$ cat config.mk
export PLATFORM = asap7
export DESIGN_NAME = calc_add_ctrl
export DESIGN_NICKNAME = d
export VERILOG_FILES = /design/src/rtl/calc_add_ctrl.sv
export SDC_FILE = /design/constraint.sdc
export NUM_CORES = 1
export LEC_CHECK = 0
export BUFFER_PORTS_ARGS = -buffer_cell BUFx2_ASAP7_75t_R
export CORE_MARGIN = 2.5
export CORE_UTILIZATION = 50
export CORNER = BC
export DETAILED_ROUTE_END_ITERATION = 10
export MAX_ROUTING_LAYER = M5
export PLACE_DENSITY_LB_ADDON = 0.15
export SYNTH_ARGS = -nofsm -noshare
export SYNTH_HDL_FRONTEND = slang
export SYNTH_SLANG_ARGS = --single-unit
$ cat constraint.sdc
# times in ps, capacitances in fF
create_clock -name i_clk -period 525 [get_ports i_clk]
set_clock_uncertainty 20 [all_clocks]
set_input_delay 26.25 -clock i_clk [delete_from_list [all_inputs] [get_ports i_clk]]
set_output_delay 26.25 -clock i_clk [all_outputs]
set_load 2 [all_outputs]
$ cat src/rtl/calc_add_ctrl.sv
// calc_add_ctrl: key-driven sequencer feeding the shared 4-bit calculator adder and latching its sum
module calc_add_ctrl #(
  parameter int EXEC_CYCLES = 1
) (
  input  logic       i_clk,
  input  logic       i_rst_n,
  input  logic       i_key_num_valid,
  input  logic [3:0] i_key_num,
  input  logic       i_key_plus,
  input  logic       i_key_eq,
  input  logic       i_key_clr,
  output logic [3:0] o_add_a,
  output logic [3:0] o_add_b,
  input  logic [5:0] i_add_sum,
  output logic [5:0] o_result,
  output logic       o_result_valid,
  output logic       o_busy,
  output logic       o_err,
  output logic [5:0] o_disp_data,
  output logic [2:0] o_state
);
  typedef enum logic [2:0] {
    S_IDLE = 3'd0,
    S_A    = 3'd1,
    S_BW   = 3'd2,
    S_B    = 3'd3,
    S_EXEC = 3'd4,
    S_DONE = 3'd5,
    S_ERR  = 3'd6
  } state_t;
  localparam logic [3:0] CNT_INIT = 4'(EXEC_CYCLES - 1);
  state_t     r_state, w_state_nxt;
  logic [3:0] r_cnt, w_cnt_nxt;
  logic [3:0] r_add_a, w_add_a_nxt;
  logic [3:0] r_add_b, w_add_b_nxt;
  logic [5:0] r_result, w_result_nxt;
  logic       r_result_valid, w_result_valid_nxt;
  logic       w_eq, w_plus, w_num;
  // Only the highest-priority key acts: CLR > EQ > PLUS > NUM
  assign w_eq   = i_key_eq & ~i_key_clr;
  assign w_plus = i_key_plus & ~i_key_eq & ~i_key_clr;
  assign w_num  = i_key_num_valid & ~i_key_plus & ~i_key_eq & ~i_key_clr;
  // State and datapath registers, cleared asynchronously
  always_ff @(posedge i_clk or negedge i_rst_n) begin
    if (!i_rst_n) begin
      r_state        <= S_IDLE;
      r_cnt          <= '0;
      r_add_a        <= '0;
      r_add_b        <= '0;
      r_result       <= '0;
      r_result_valid <= 1'b0;
    end else begin
      r_state        <= w_state_nxt;
      r_cnt          <= w_cnt_nxt;
      r_add_a        <= w_add_a_nxt;
      r_add_b        <= w_add_b_nxt;
      r_result       <= w_result_nxt;
      r_result_valid <= w_result_valid_nxt;
    end
  end
  // Next-state and register updates driven by the decoded key
  always_comb begin
    w_state_nxt        = r_state;
    w_cnt_nxt          = r_cnt;
    w_add_a_nxt        = r_add_a;
    w_add_b_nxt        = r_add_b;
    w_result_nxt       = r_result;
    w_result_valid_nxt = 1'b0;
    if (i_key_clr) begin
      w_state_nxt  = S_IDLE;
      w_add_a_nxt  = '0;
      w_add_b_nxt  = '0;
      w_result_nxt = '0;
    end else begin
      case (r_state)
        S_IDLE: if (w_num) begin
          w_add_a_nxt = i_key_num;
          w_state_nxt = S_A;
        end
        S_A: begin
          if (w_num) w_add_a_nxt = i_key_num;
          if (w_plus) w_state_nxt = S_BW;
        end
        S_BW: if (w_num) begin
          w_add_b_nxt = i_key_num;
          w_state_nxt = S_B;
        end
        S_B: begin
          if (w_num) w_add_b_nxt = i_key_num;
          if (w_eq) begin
            w_cnt_nxt   = CNT_INIT;
            w_state_nxt = S_EXEC;
          end
        end
        S_EXEC: begin
          if (r_cnt != 4'd0) w_cnt_nxt = r_cnt - 4'd1;
          else begin
            w_result_nxt       = i_add_sum;
            w_result_valid_nxt = 1'b1;
            w_state_nxt        = S_DONE;
          end
        end
        S_DONE: begin
          if (w_num) begin
            w_add_a_nxt = i_key_num;
            w_add_b_nxt = '0;
            w_state_nxt = S_A;
          end else if (w_plus && r_result <= 6'd15) begin
            w_add_a_nxt = r_result[3:0];
            w_add_b_nxt = '0;
            w_state_nxt = S_BW;
          end else if (w_plus) w_state_nxt = S_ERR;
        end
        S_ERR: w_state_nxt = S_ERR;
        default: w_state_nxt = S_IDLE;
      endcase
    end
  end
  assign o_add_a        = r_add_a;
  assign o_add_b        = r_add_b;
  assign o_result       = r_result;
  assign o_result_valid = r_result_valid;
  assign o_busy         = r_state == S_EXEC;
  assign o_err          = r_state == S_ERR;
  assign o_state        = r_state;
  // Display selection decoded from the current state
  always_comb begin
    o_disp_data = (r_state == S_A || r_state == S_BW) ? {2'b00, r_add_a} :
                  (r_state == S_B || r_state == S_EXEC) ? {2'b00, r_add_b} :
                  (r_state == S_DONE) ? r_result :
                  (r_state == S_ERR) ? 6'h3F : 6'h00;
  end
endmodule

* Word-level counts from Yosys, hierarchy flattened
Index checks and enable logic that the tools add are counted.
** Storage, ports and cells
- Word-level logic and storage cells :: 83
- Bits in registers :: 22
** Operators by class
- $lt $le $gt $ge :: 1
- Reduce and logical (&&, ||, !) cells :: 16
- Bitwise operators :: 9
- Add/sub/neg operators :: 1
- Equality and inequality tests :: 18
- Muxes and demuxes :: 32
** Operators by type and width (number)
- 6-bit two-way mux :: 7
- 4-bit two-way mux :: 9
- 3-bit two-way mux :: 9
- 4-bit one-hot mux with 2 select lines :: 3
- 3-bit one-hot mux with 7 select lines :: 1
- 3-bit inequality test, second input constant :: 5
- 3-bit equality test, second input constant :: 3
- 1-bit bitwise AND :: 6
- 3-bit by 2-bit equality test with 1-bit output, second input constant :: 2
- 6-bit by 4-bit <= comparator with 1-bit output, second input constant :: 1
- 3-bit by 1-bit inequality test with 1-bit output, second input constant :: 2
- 3-bit AND reduction :: 2
- 6-bit AND reduction :: 1
- 3-bit nonzero test :: 2
- 5-bit inequality test, second input constant :: 1
- 2-bit inequality test, second input constant :: 2
- 4-bit inequality test, second input constant :: 1
- 4-bit AND reduction :: 1
- 2-bit nonzero test :: 2
- 4-bit nonzero test :: 1
- 2-bit OR reduction :: 2
- 4-bit by 1-bit subtractor with 4-bit output, second input constant :: 1
- 3-bit by 1-bit equality test with 1-bit output, second input constant :: 1
- 3-bit logical NOT :: 1
- 6 further kinds :: 11

* Logic depth before layout (Yosys ltp)
Gate-level depths: netlist of run 1.
- Word-level depth :: 8
- Gate-level depth with buffers :: 7

* Worst setup path before layout of run 1
Ideal clock, no wire load.
- Path type :: reg2reg
- From :: register r_cnt[0]
- To :: register r_state[2], in the netlist o_state[2]
- Setup slack :: 322.3 ps
- Arrival time :: 167.7 ps
- Clock period less this slack :: 202.7 ps
- Cell stages (with the launch flop) :: 6
- Library setup time :: 15.1 ps
- Cell sequence :: DFFASRHQNx1 AND4x1 OR5x1 OA211x2 AO21x1 OAI21x1
** Between the ends
- Word-level cells in the longest chain between the ends :: 3
** RTL lines
- start: declaration :: line 33 : logic [3:0] r_cnt, w_cnt_nxt;
- start signal: assignment :: line 54 : r_cnt <= w_cnt_nxt;
- 4-bit nonzero test :: line 96 : if (r_cnt != 4'd0) w_cnt_nxt = r_cnt - 4'd1;
- 3-bit inequality test (no source line)
- 6-bit AND reduction (no source line)
- end signal: assignment :: line 53 : r_state <= w_state_nxt;
- end: declaration :: line 32 : state_t r_state, w_state_nxt;
No other way between the ends.
A chain may end at the register's enable or synchronous reset.

* Worst setup path after layout of run 1
- From :: register r_state[2], in the netlist o_state[2]
- To :: output port o_disp_data[2]
** Between the ends
- Word-level cells in the longest chain between the ends :: 5
- Elaborated cells between the ends (all ways) :: 12
- Classes of those cells :: eq/ne: 6; mux: 4; reduce/logical: 2
** RTL lines
- 3-bit equality test :: line 131 : (r_state == S_ERR) ? 6'h3F : 6'h00;
- 6-bit two-way mux :: line 131
- 6-bit two-way mux :: line 130 : (r_state == S_DONE) ? r_result :
- 6-bit two-way mux :: line 129 : (r_state == S_B || r_state == S_EXEC) ? {2'b00, r_add_b} :
- 6-bit two-way mux * :: line 128 : o_disp_data = (r_state == S_A || r_state == S_BW) ? {2'b00, r_add_a} :
- end: declaration :: line 19 : output logic [5:0] o_disp_data,
Mark *: on every way between the ends. The rest lies on a longest branch, timed or not.

==> results of run 1 <==
-- kinds of logic (layout without fill, tap and decap cells) --
kind of cell           Yosys count  in the layout  synth area share [%]
AO/OA/AOI/OAI                   56             56                  29.9
buffers and inverters           36             91                  10.1
flip-flops                      22             22                  37.0
AND/OR/NAND/NOR                 55             55                  22.7
other                            1             22                 0.194
-- stage by stage --
step	setup WS, ps	hold slack, ps	power (W)
after floorplan	322	-10.7	0.000242
after global placement	252	18.0	0.000261
after detailed placement	247	18.3	0.000264
after CTS	205	0.184	0.000296
after global routing	194	0.349	0.000309
final	206	0.936	0.000295
-- metal layers --
layer | share of wire (%) | vias to the layer above | track usage (%)
M3 | 44 | 108 | 9.10
M6 | 0 | 0 | -
M5 | 5.4 | 0 | 1.85
M1 | - | 726 | -
M2 | 37 | 1026 | 10.3
M7 | 0 | - | -
M4 | 13 | 22 | 2.90
-- sequential cells by signal (all words and copies together) (netlist names) --
signal,flops
o_add_a,4
o_state,3
r_cnt,4
o_result_valid,1
o_result,6
o_add_b,4
-- worst paths after layout --
check,from,endpoint,slack [ps]
worst max-delay path,o_state[2],o_disp_data[2],206
worst min-delay path,i_key_num[3],o_add_b[3],0.9
worst max register to register,o_state[2],o_state[2],245
worst min register to register,r_cnt[3],r_cnt[3],21
max in group asynchronous,i_rst_n,o_state[2],457
min in group asynchronous,i_rst_n,o_add_b[3],7
-- placed cells by master, fill, tap and decap left out, types with 6 or more instances in the layout --
master and count:
AND2x2 7, AND3x1 10, AO21x1 8, AO22x2 6, AOI21x1 6, BUFx2 66, DFFASRHQNx1 22, INVx1 22
NAND2x1 6, NOR2x1 15, OA211x2 7, OA21x2 12, TIEHIx1 22
-- worst min-delay path, cell delays in order --
cell and delay (ps):
BUFx2 11, BUFx2 13, AND3x1 11, AO21x1 12
-- power breakdown --
group	internal (W)	switching [W]	total [W]
clock network	0.00000894	0.0000213	0.0000302
registers	0.0000642	0.0000292	0.0000933
logic	0.0000779	0.0000939	0.000172
total	0.000151	0.000144	0.000295
-- timing repair --
item	CTS	global route
hold endpoints to repair	33	2
resized for setup	0	0
hold buffers	20	2
-- layout make-up --
class	instances	area share [%]
Multi-Input combinational cell	111	41.5
Sequential cell	22	29.2
Timing Repair Buffer	63	16.1
Tap cell	48	4.90
Inverter	24	3.88
Tie cell	22	3.37
Clock buffer	3	0.766
Clock inverter	1	0.255
==> results.py, run 1 <==
metrics = {
    "floorplanning": {
        "ioPinCount": 42,
        "core_sq_um": 43.0,
        "start_util_pct": 52.3,
        "dieArea_sq_um": 137,
        "num_rows": 24,
        "fp.dieH_um": 11.7,
        "die_x_um": 11.7,
    },
    "route": {
        "drt-initial-drc-count": 34,
        "drt-m2-wl_um": 202,
        "wire_per_inst_um": 1.87,
        "vias": 1882,
        "drt-total-wl_um": 551,
        "wl_m3_um": 245,
        "detail-route-antenna-nets": 0,
        "wl_m4_um": 72,
        "drc": 0,
        "first_pass_iters": 4,
        "via_per_inst": 6.40,
    },
    "global_route": {
        "grt_pass1_wl_um": 876,
        "grt_pass1_vias": 1779,
        "overflow": 0,
        "grt.total_usage_pct": 6.40,
        "grt_max_degree": 23,
    },
    "placed_design": {
        "place_area_sq_um": 26.7,
        "place.gp.congestion": 0.569,
        "numPortBuffers": 41,
        "dpl.cell_count": 268,
        "post-dp-hpwl_um": 436,
    },
    "layout": {
        "layout.nets": 263,
        "post-route-cell-area_sq_um": 28.5,
        "stdcell_count": 294,
        "ff_latch_area_sq_um": 8.34,
        "antennaDiodeCount": 0,
        "fin_util_pct": 66.3,
        "final_layout_size_suffix_gt1_share_pct": 45.5,
        "area_delta_synth_final_pct": 26.8,
        "n_fill_cell": 239,
        "multiInputGateArea_sq_um": 11.9,
    },
    "clocking": {
        "clockBufferDepth": 2,
        "clk-insertion-delay-late_ps": 36,
        "cts_tree": "built",
        "htree_levels": 1,
        "cts_setup_buffers": 0,
        "cts-buffers-inserted": 3,
        "cts_root_buf": "BUFx2",
        "cts.sinks": 22,
        "clk_pin_slew_worst_paths_ps": 31,
    },
    "timing": {
        "worstMarginPinSlew_ps": 118,
        "rsz0062_at_grt": "false",
        "fin_setup_tns_ps": 0,
        "min_period_ps": 319,
        "fmax_mhz": 3140,
        "slew_viol_final": 0,
        "setup_viol": 0,
        "period_share_pct": 60.7,
        "maxSlewHeadroom_pct": 63.1,
        "hold_viol_final": 0,
    },
    "synth": {
        "syn_avg_cell_area_sq_um": 0.132,
        "yosys_warnings": 1,
        "synthesis.area_sq_um": 22.5,
        "synthTopCellsByCount": "22 x DFFASRHQNx1, 22 x INVx1, 15 x NOR2x1",
        "seq_area_frac_synth_pct": 37.0,
        "synthFlopType": "DFFASRHQNx1",
        "async_flop_share_pct": 100,
        "synth.area.top_cells": "DFFASRHQNx1 37%, NOR2x1 5.8%, OA21x2 5.4%",
        "ys_ff_latch": 22,
        "synth_area_leader_cell": "DFFASRHQNx1",
        "yosysTopAreaCellShare_pct": 37.0,
        "synth_cells": 170,
        "synth_cell_types": 34,
    },
    "outcome": {
        "status": "complete, no violations",
    },
    "worst_setup_path": {
        "arrival_ps": 273,
        "critical_path_depth": 6,
        "cp_top_family": "flip-flops",
        "rr_worst_depth": 5,
        "startpoint_type": "flop",
        "cp_num_buf_inv": 3,
        "critical_path.max_stage_delay_ps": 89,
        "slowest_stage": "DFFASRHQNx1",
        "worstPathMaxFanout": 22,
        "cp-end-kind": "output port",
        "cp_common_cell": "INVx1",
        "required_ps": 479,
        "crit_type": "flop to output port",
        "crit_chain": "INVx1 > OR3x1 > OA21x2 > OA222x2 > INVx1 > BUFx2",
    },
    "run": {
        "drv_cap": 0,
    },
    "min_path": {
        "worstHoldPathType": "primary input to flop",
        "holdPathStages": 4,
    },
    "pwr": {
        "p_per_area_nw_per_um2": 10300,
        "p_leak_nw": 14.2,
        "vdd_ir_drop_max_v": 0.00195,
    },
}
(Power assumes the default switching activity.)
==> run 2, diff against run 1 <==
--- a/config.mk
+++ b/config.mk
@@ -7,7 +7,7 @@
 export LEC_CHECK = 0
 export BUFFER_PORTS_ARGS = -buffer_cell BUFx2_ASAP7_75t_R
 export CORE_MARGIN = 2.5
-export CORE_UTILIZATION = 50
+export CORE_UTILIZATION = 49
 export CORNER = BC
 export DETAILED_ROUTE_END_ITERATION = 10
 export MAX_ROUTING_LAYER = M5
==> constraint.sdc (replaced) <==
# times in ps, capacitances in fF
create_clock -name i_clk -period 260 [get_ports i_clk]
set_clock_uncertainty 20 [all_clocks]
set_input_delay 13 -clock i_clk [delete_from_list [all_inputs] [get_ports i_clk]]
set_output_delay 13 -clock i_clk [all_outputs]
set_load 2 [all_outputs]
==> run 2 against run 1 <==
Against the previous run:
- clock power is 77% higher
- die area grew 1.2%
- flip-flop and latch count unchanged
- combinational power up 130%
- largest cell class unchanged
- global-route usage grew 0.37 points
- count of clock-buffer cells in the layout unchanged
- hold slack improved by 2.9 ps
==> results.py, run 2 (same netlist as run 1, synthesis figures left out) <==
metrics = {
    "placed_design": {
        "post-dp-hpwl_um": 445,
        "place.gp.congestion": 0.588,
        "numPortBuffers": 41,
        "dpl.cell_count": 271,
    },
    "route": {
        "first_pass_iters": 3,
        "wl_m4_um": 86,
        "wire_per_inst_um": 1.85,
        "drt-total-wl_um": 582,
        "vias": 2009,
        "drc": 0,
        "via_per_inst": 6.40,
        "wl_m3_um": 275,
        "drt-m2-wl_um": 197,
        "drt-initial-drc-count": 43,
        "detail-route-antenna-nets": 0,
    },
    "layout": {
        "layout.nets": 284,
        "layout_common_cells": "84 x BUFx2, 22 x INVx1, 22 x DFFASRHQNx1, 22 x TIEHIx1, 15 x NOR2x1",
        "final_layout_size_suffix_gt1_share_pct": 49.6,
        "area_delta_synth_final_pct": 33.5,
        "layout_commonest_cell": "BUFx2",
        "antennaDiodeCount": 0,
        "largest_reg_flops": 6,
        "stdcell_count": 314,
    },
    "clocking": {
        "clockBufferDepth": 2,
        "clk_pin_slew_worst_paths_ps": 27,
        "cts_tree": "built",
        "cts-buffers-inserted": 3,
        "htree_levels": 1,
        "cts_root_buf": "BUFx2",
        "cts.sinks": 22,
        "cts.repair.resized": 0,
        "cts_setup_buffers": 0,
        "clk-insertion-delay-late_ps": 36,
    },
    "min_path": {
        "worstHoldPathType": "primary input to flop",
    },
    "pwr": {
        "p_int_w": 0.000317,
        "p_per_area_nw_per_um2": 20300,
        "seqPwrFrac_pct": 25.8,
        "p_switching_w": 0.000293,
        "p_comb_share_pct": 65.5,
        "p_leak_nw": 15.6,
        "clockPowerShare_pct": 8.8,
        "swShare_pct": 48.1,
        "vdd_ir_drop_max_v": 0.00351,
    },
    "floorplanning": {
        "num_rows": 24,
        "dieArea_sq_um": 139,
        "die_x_um": 11.8,
        "core_sq_um": 43.4,
        "ioPinCount": 42,
        "fp.dieH_um": 11.8,
        "start_util_pct": 51.9,
    },
    "timing": {
        "rsz0062_at_grt": "false",
        "hold_viol_final": 0,
        "setup_viol": 0,
        "slew_viol_final": 0,
        "fin_setup_tns_ps": 0,
        "maxSlewHeadroom_pct": 78.1,
        "worstMarginPinSlew_ps": 70.1,
        "fmax_mhz": 4140,
        "min_period_ps": 242,
        "period_share_pct": 93.0,
    },
    "global_route": {
        "grt_pass1_vias": 1868,
        "grt.total_usage_pct": 6.77,
        "overflow": 0,
        "grt_pass1_wl_um": 938,
        "grt_max_degree": 23,
    },
    "worst_setup_path": {
        "required_ps": 227,
        "crit_chain": "INVx1 > NAND2x1 > OA21x2 > OA222x2 > INVx1 > BUFx2",
        "slowest_stage": "DFFASRHQNx1",
        "arrival_ps": 209,
        "cp-end-kind": "output port",
        "worstPathMaxFanout": 12,
        "cp_common_cell": "INVx1",
        "startpoint_type": "flop",
        "crit_type": "flop to output port",
        "critical_path.max_stage_delay_ps": 46,
    },
    "outcome": {
        "status": "complete, no violations",
    },
    "run": {
        "drv_cap": 0,
    },
}
-- run 2: cell count changes in the layout (fill, tap and decap cells not counted) --
cell	before	now
BUFx2	66	84
INVx3	1	0
BUFx3	0	3
-- run 2: repair_timing --
item                                    CTS  global route
hold endpoints to repair                 37             0
endpoints found under the setup margin    0             0
hold buffers                             40             0
-- run 2: per-layer routing --
layer,up-vias,track usage [%],part of all wire (%)
M5,0,1.37,3.8
M7,-,-,0
M2,1077,10.6,34
M6,0,-,0
M1,767,-,-
M4,25,3.08,15
M3,140,10.3,47
-- run 2: cell type report --
cell class | instances | area, sq um
multi-input cells | 111 | 11.9
flip-flops and latches | 22 | 8.34
fillers | 248 | 13.3
clock buffers | 3 | 0.219
inverters | 24 | 1.11
tie cells | 22 | 0.962
well taps | 48 | 1.40
repair buffers | 84 | 6.17
-- run 2: power groups by stage --
stage	registers, W	logic, W	clock network [W]
5_1_grt	0.000159	0.000419	0.0000565
4_1_cts	0.000157	0.000400	0.0000544
2_1_floorplan	0.000157	0.000332	0
6_report	0.000157	0.000399	0.0000535
3_5_place_dp	0.000160	0.000382	0
3_3_place_gp	0.000160	0.000376	0
-- run 2: worst max-delay path, delay by kind of cell (launching register included) --
kind,cells,cell delay (ps)
and+or+nand+nor,1,29
buffers and inverters,3,50
AOI/OAI and AO/OA,2,46
DFF,1,46
-- run 2: worst paths after layout --
kind | start | depth (start not counted) | end | slack, ps
min in group asynchronous | i_rst_n | 5 | o_state[2] | 9
setup / recovery | o_state[1] | 6 | o_disp_data[1] | 18
setup reg to reg | o_state[1] | 6 | o_result[2] | 31
max in group asynchronous | i_rst_n | 5 | o_result[2] | 194
hold / removal | i_add_sum[5] | 5 | o_result[5] | 4
hold reg to reg | r_cnt[3] | 1 | r_cnt[3] | 21
-- run 2: stage by stage --
| step | power [W] | utilization [%] | hold slack [ps] | setup slack (ps) | instance area [sq um] |
|---|---|---|---|---|---|
| after floorplan | 0.000489 | - | -23.9 | 57.3 | 23.4 |
| after global placement | 0.000536 | 62.0 | 4.28 | 52.2 | 26.9 |
| after detailed placement | 0.000542 | 62.0 | 4.66 | 50.4 | 26.9 |
| after CTS | 0.000611 | 69.3 | 2.95 | 18.2 | 30.0 |
| after global routing | 0.000634 | 69.3 | 3.66 | 11.1 | 30.0 |
| final | 0.000610 | 69.3 | 3.85 | 18.2 | 30.0 |
==> run 3, diff against run 2 <==
--- a/config.mk
+++ b/config.mk
@@ -6,10 +6,14 @@
 export NUM_CORES = 1
 export LEC_CHECK = 0
 export BUFFER_PORTS_ARGS = -buffer_cell BUFx2_ASAP7_75t_R
+export CELL_PAD_IN_SITES_DETAIL_PLACEMENT = 0
+export CELL_PAD_IN_SITES_GLOBAL_PLACEMENT = 1
 export CORE_MARGIN = 2.5
-export CORE_UTILIZATION = 49
+export CORE_UTILIZATION = 39
 export CORNER = BC
+export CTS_BUF_LIST = BUFx2_ASAP7_75t_R BUFx4_ASAP7_75t_R BUFx8_ASAP7_75t_R
 export DETAILED_ROUTE_END_ITERATION = 10
+export GPL_TIMING_DRIVEN = 0
 export MAX_ROUTING_LAYER = M5
 export PLACE_DENSITY_LB_ADDON = 0.15
 export SYNTH_ARGS = -nofsm -noshare
==> run 3 against run 2 <==
Against the previous run:
- the flow now finishes with violations (hold timing)
- non-clock buffer count increased by 6
- setup slack worse by 8.4 ps
- via count is the same
- final area up 2.9%
- global-route usage fell by 0.71 points
- first-iteration DRC count down 26%
- hold slack got worse by 4.3 ps
- sequential share of layout area shrank 0.77 points
- core utilization decreased by 13 points
==> results.py, run 3 (same netlist as run 1, synthesis figures left out) <==
metrics = {
    "timing": {
        "maxSlewHeadroom_pct": 76.7,
        "hold_slack_ps": -0.425,
        "fmax_mhz": 4000,
        "worstMarginPinSlew_ps": 74.5,
        "min_period_ps": 250,
        "rsz0062_at_grt": "false",
        "slew_viol_final": 0,
        "fin_setup_tns_ps": 0,
        "hold_viol_final": 1,
        "period_share_pct": 96.2,
        "setup_viol": 0,
    },
    "layout": {
        "fin_util_pct": 56.5,
        "layout_common_cells": "87 x BUFx2, 22 x INVx1, 22 x DFFASRHQNx1, 22 x TIEHIx1, 15 x NOR2x1",
        "stdcell_count": 326,
        "largest_reg_flops": 6,
        "area_delta_synth_final_pct": 37.3,
        "final_layout_size_suffix_gt1_share_pct": 50.7,
        "layout.nets": 290,
        "layout_commonest_cell": "BUFx2",
        "antennaDiodeCount": 0,
    },
    "placed_design": {
        "dpl.cell_count": 285,
        "numPortBuffers": 40,
        "post-dp-hpwl_um": 463,
        "place.gp.congestion": 0.586,
    },
    "worst_setup_path": {
        "cp_num_buf_inv": 4,
        "crit_type": "flop to output port",
        "slowest_stage": "DFFASRHQNx1",
        "startpoint_type": "flop",
        "worstPathMaxFanout": 10,
        "required_ps": 227,
        "crit-reg2reg-launch": "r_cnt[0]",
        "critical_path.max_stage_delay_ps": 53,
        "crit_chain": "INVx1 > BUFx2 > NAND2x1 > OA21x2 > OA222x2 > INVx1 > BUFx2",
        "arrival_ps": 217,
        "cp-end-kind": "output port",
        "startpoint": "o_state[1]",
        "cp_top_family": "buffers and inverters",
    },
    "floorplanning": {
        "ioPinCount": 42,
        "fp.dieH_um": 12.6,
        "dieArea_sq_um": 159,
        "start_util_pct": 41.1,
        "die_x_um": 12.6,
        "core_sq_um": 54.7,
        "num_rows": 27,
    },
    "min_path": {
        "worstHoldPathType": "primary input to flop",
        "hp-start": "i_key_num[2]",
    },
    "pwr": {
        "p_per_area_nw_per_um2": 20400,
        "p_leak_nw": 16.2,
        "vdd_ir_drop_max_v": 0.00369,
    },
    "clocking": {
        "clk_pin_slew_worst_paths_ps": 30,
        "clockBufferDepth": 2,
        "cts.sinks": 22,
        "cts-buffers-inserted": 3,
        "cts_root_buf": "BUFx2",
        "clk-insertion-delay-late_ps": 35,
        "htree_levels": 1,
        "cts.repair.resized": 0,
        "cts_tree": "built",
    },
    "global_route": {
        "grt.total_usage_pct": 6.06,
        "grt_pass1_wl_um": 980,
        "overflow": 0,
        "grt_max_degree": 23,
        "grt_pass1_vias": 1935,
    },
    "route": {
        "drt-total-wl_um": 621,
        "vias": 2009,
        "drc": 0,
        "via_per_inst": 6.16,
        "first_pass_iters": 4,
        "drt-initial-drc-count": 32,
        "wire_per_inst_um": 1.90,
        "detail-route-antenna-nets": 0,
    },
    "run": {
        "drv_cap": 0,
    },
    "outcome": {
        "violations": "hold timing",
        "status": "finished with violations",
    },
}
==> run 3: changes by cell type in the layout (fill, tap and decap cells not counted) <==
cell | before | now
BUFx2 | 84 | 87
BUFx6f | 0 | 3
BUFx3 | 3 | 2
BUFx4f | 0 | 1
==> run 3: per-stage QoR <==
step / cell area, sq um / power (W) / setup slack [ps]
5_1_grt: 30.9 / 0.000660 / 1.91
4_1_cts: 30.8 / 0.000635 / 10.5
2_1_floorplan: 23.4 / 0.000489 / 57.3
3_3_place_gp: 27.9 / 0.000566 / 49.4
3_5_place_dp: 27.9 / 0.000567 / 48.0
6_report: 30.9 / 0.000632 / 9.81
==> run 3: power breakdown <==
group | switching (W) | total, W | internal, W
sequential | 0.0000290 | 0.000158 | 0.000129
clock | 0.0000388 | 0.0000546 | 0.0000159
combinational | 0.000231 | 0.000419 | 0.000187
==> run 3: path summary, 6_finish.rpt <==
| path | endpoint | slack, ps | cells past startpoint |
|---|---|---|---|
| max reg2reg | o_state[2] | 44 | 5 |
| min reg2reg | r_cnt[3] | 21 | 1 |
| min in group asynchronous | o_add_b[3] | 7 | 5 |
| max in group asynchronous | r_cnt[1] | 191 | 5 |
| min | o_add_b[2] | -0.4 | 5 |
| max | o_disp_data[1] | 10 | 7 |
==> run 3: worst reg2reg max path, stage delays in order, from the launching register on <==
cell and delay (ps):
DFFASRHQNx1 60, AND4x1 25, OR5x1 41, OA211x2 34, AO21x1 19, OAI21x1 6
==> run 3: routing by layer <==
metal	GRT usage [%]	wire [um]	vias to the layer above
M3	8.94	285	98
M2	9.85	236	1109
M7	-	0	-
M6	-	0	0
M1	-	-	779
M4	2.53	75	23
M5	1.35	24	0
==> run 3: cell type report <==
cell class                 instances  area (sq um)
fill                             322          23.8
multi-input combinational        111          11.9
sequential                        22          8.34
timing repair buffer              78          5.69
tap                               54          1.57
buffer                            12          1.17
inverter                          24          1.11
tie                               22         0.962
clock buffer                       3         0.219
==> run 3: what timing repair did <==
| item | CTS | global route |
|---|---|---|
| endpoints found under the hold margin | 40 | 1 |
| hold buffers | 37 | 1 |
| setup buffers | 0 | 0 |
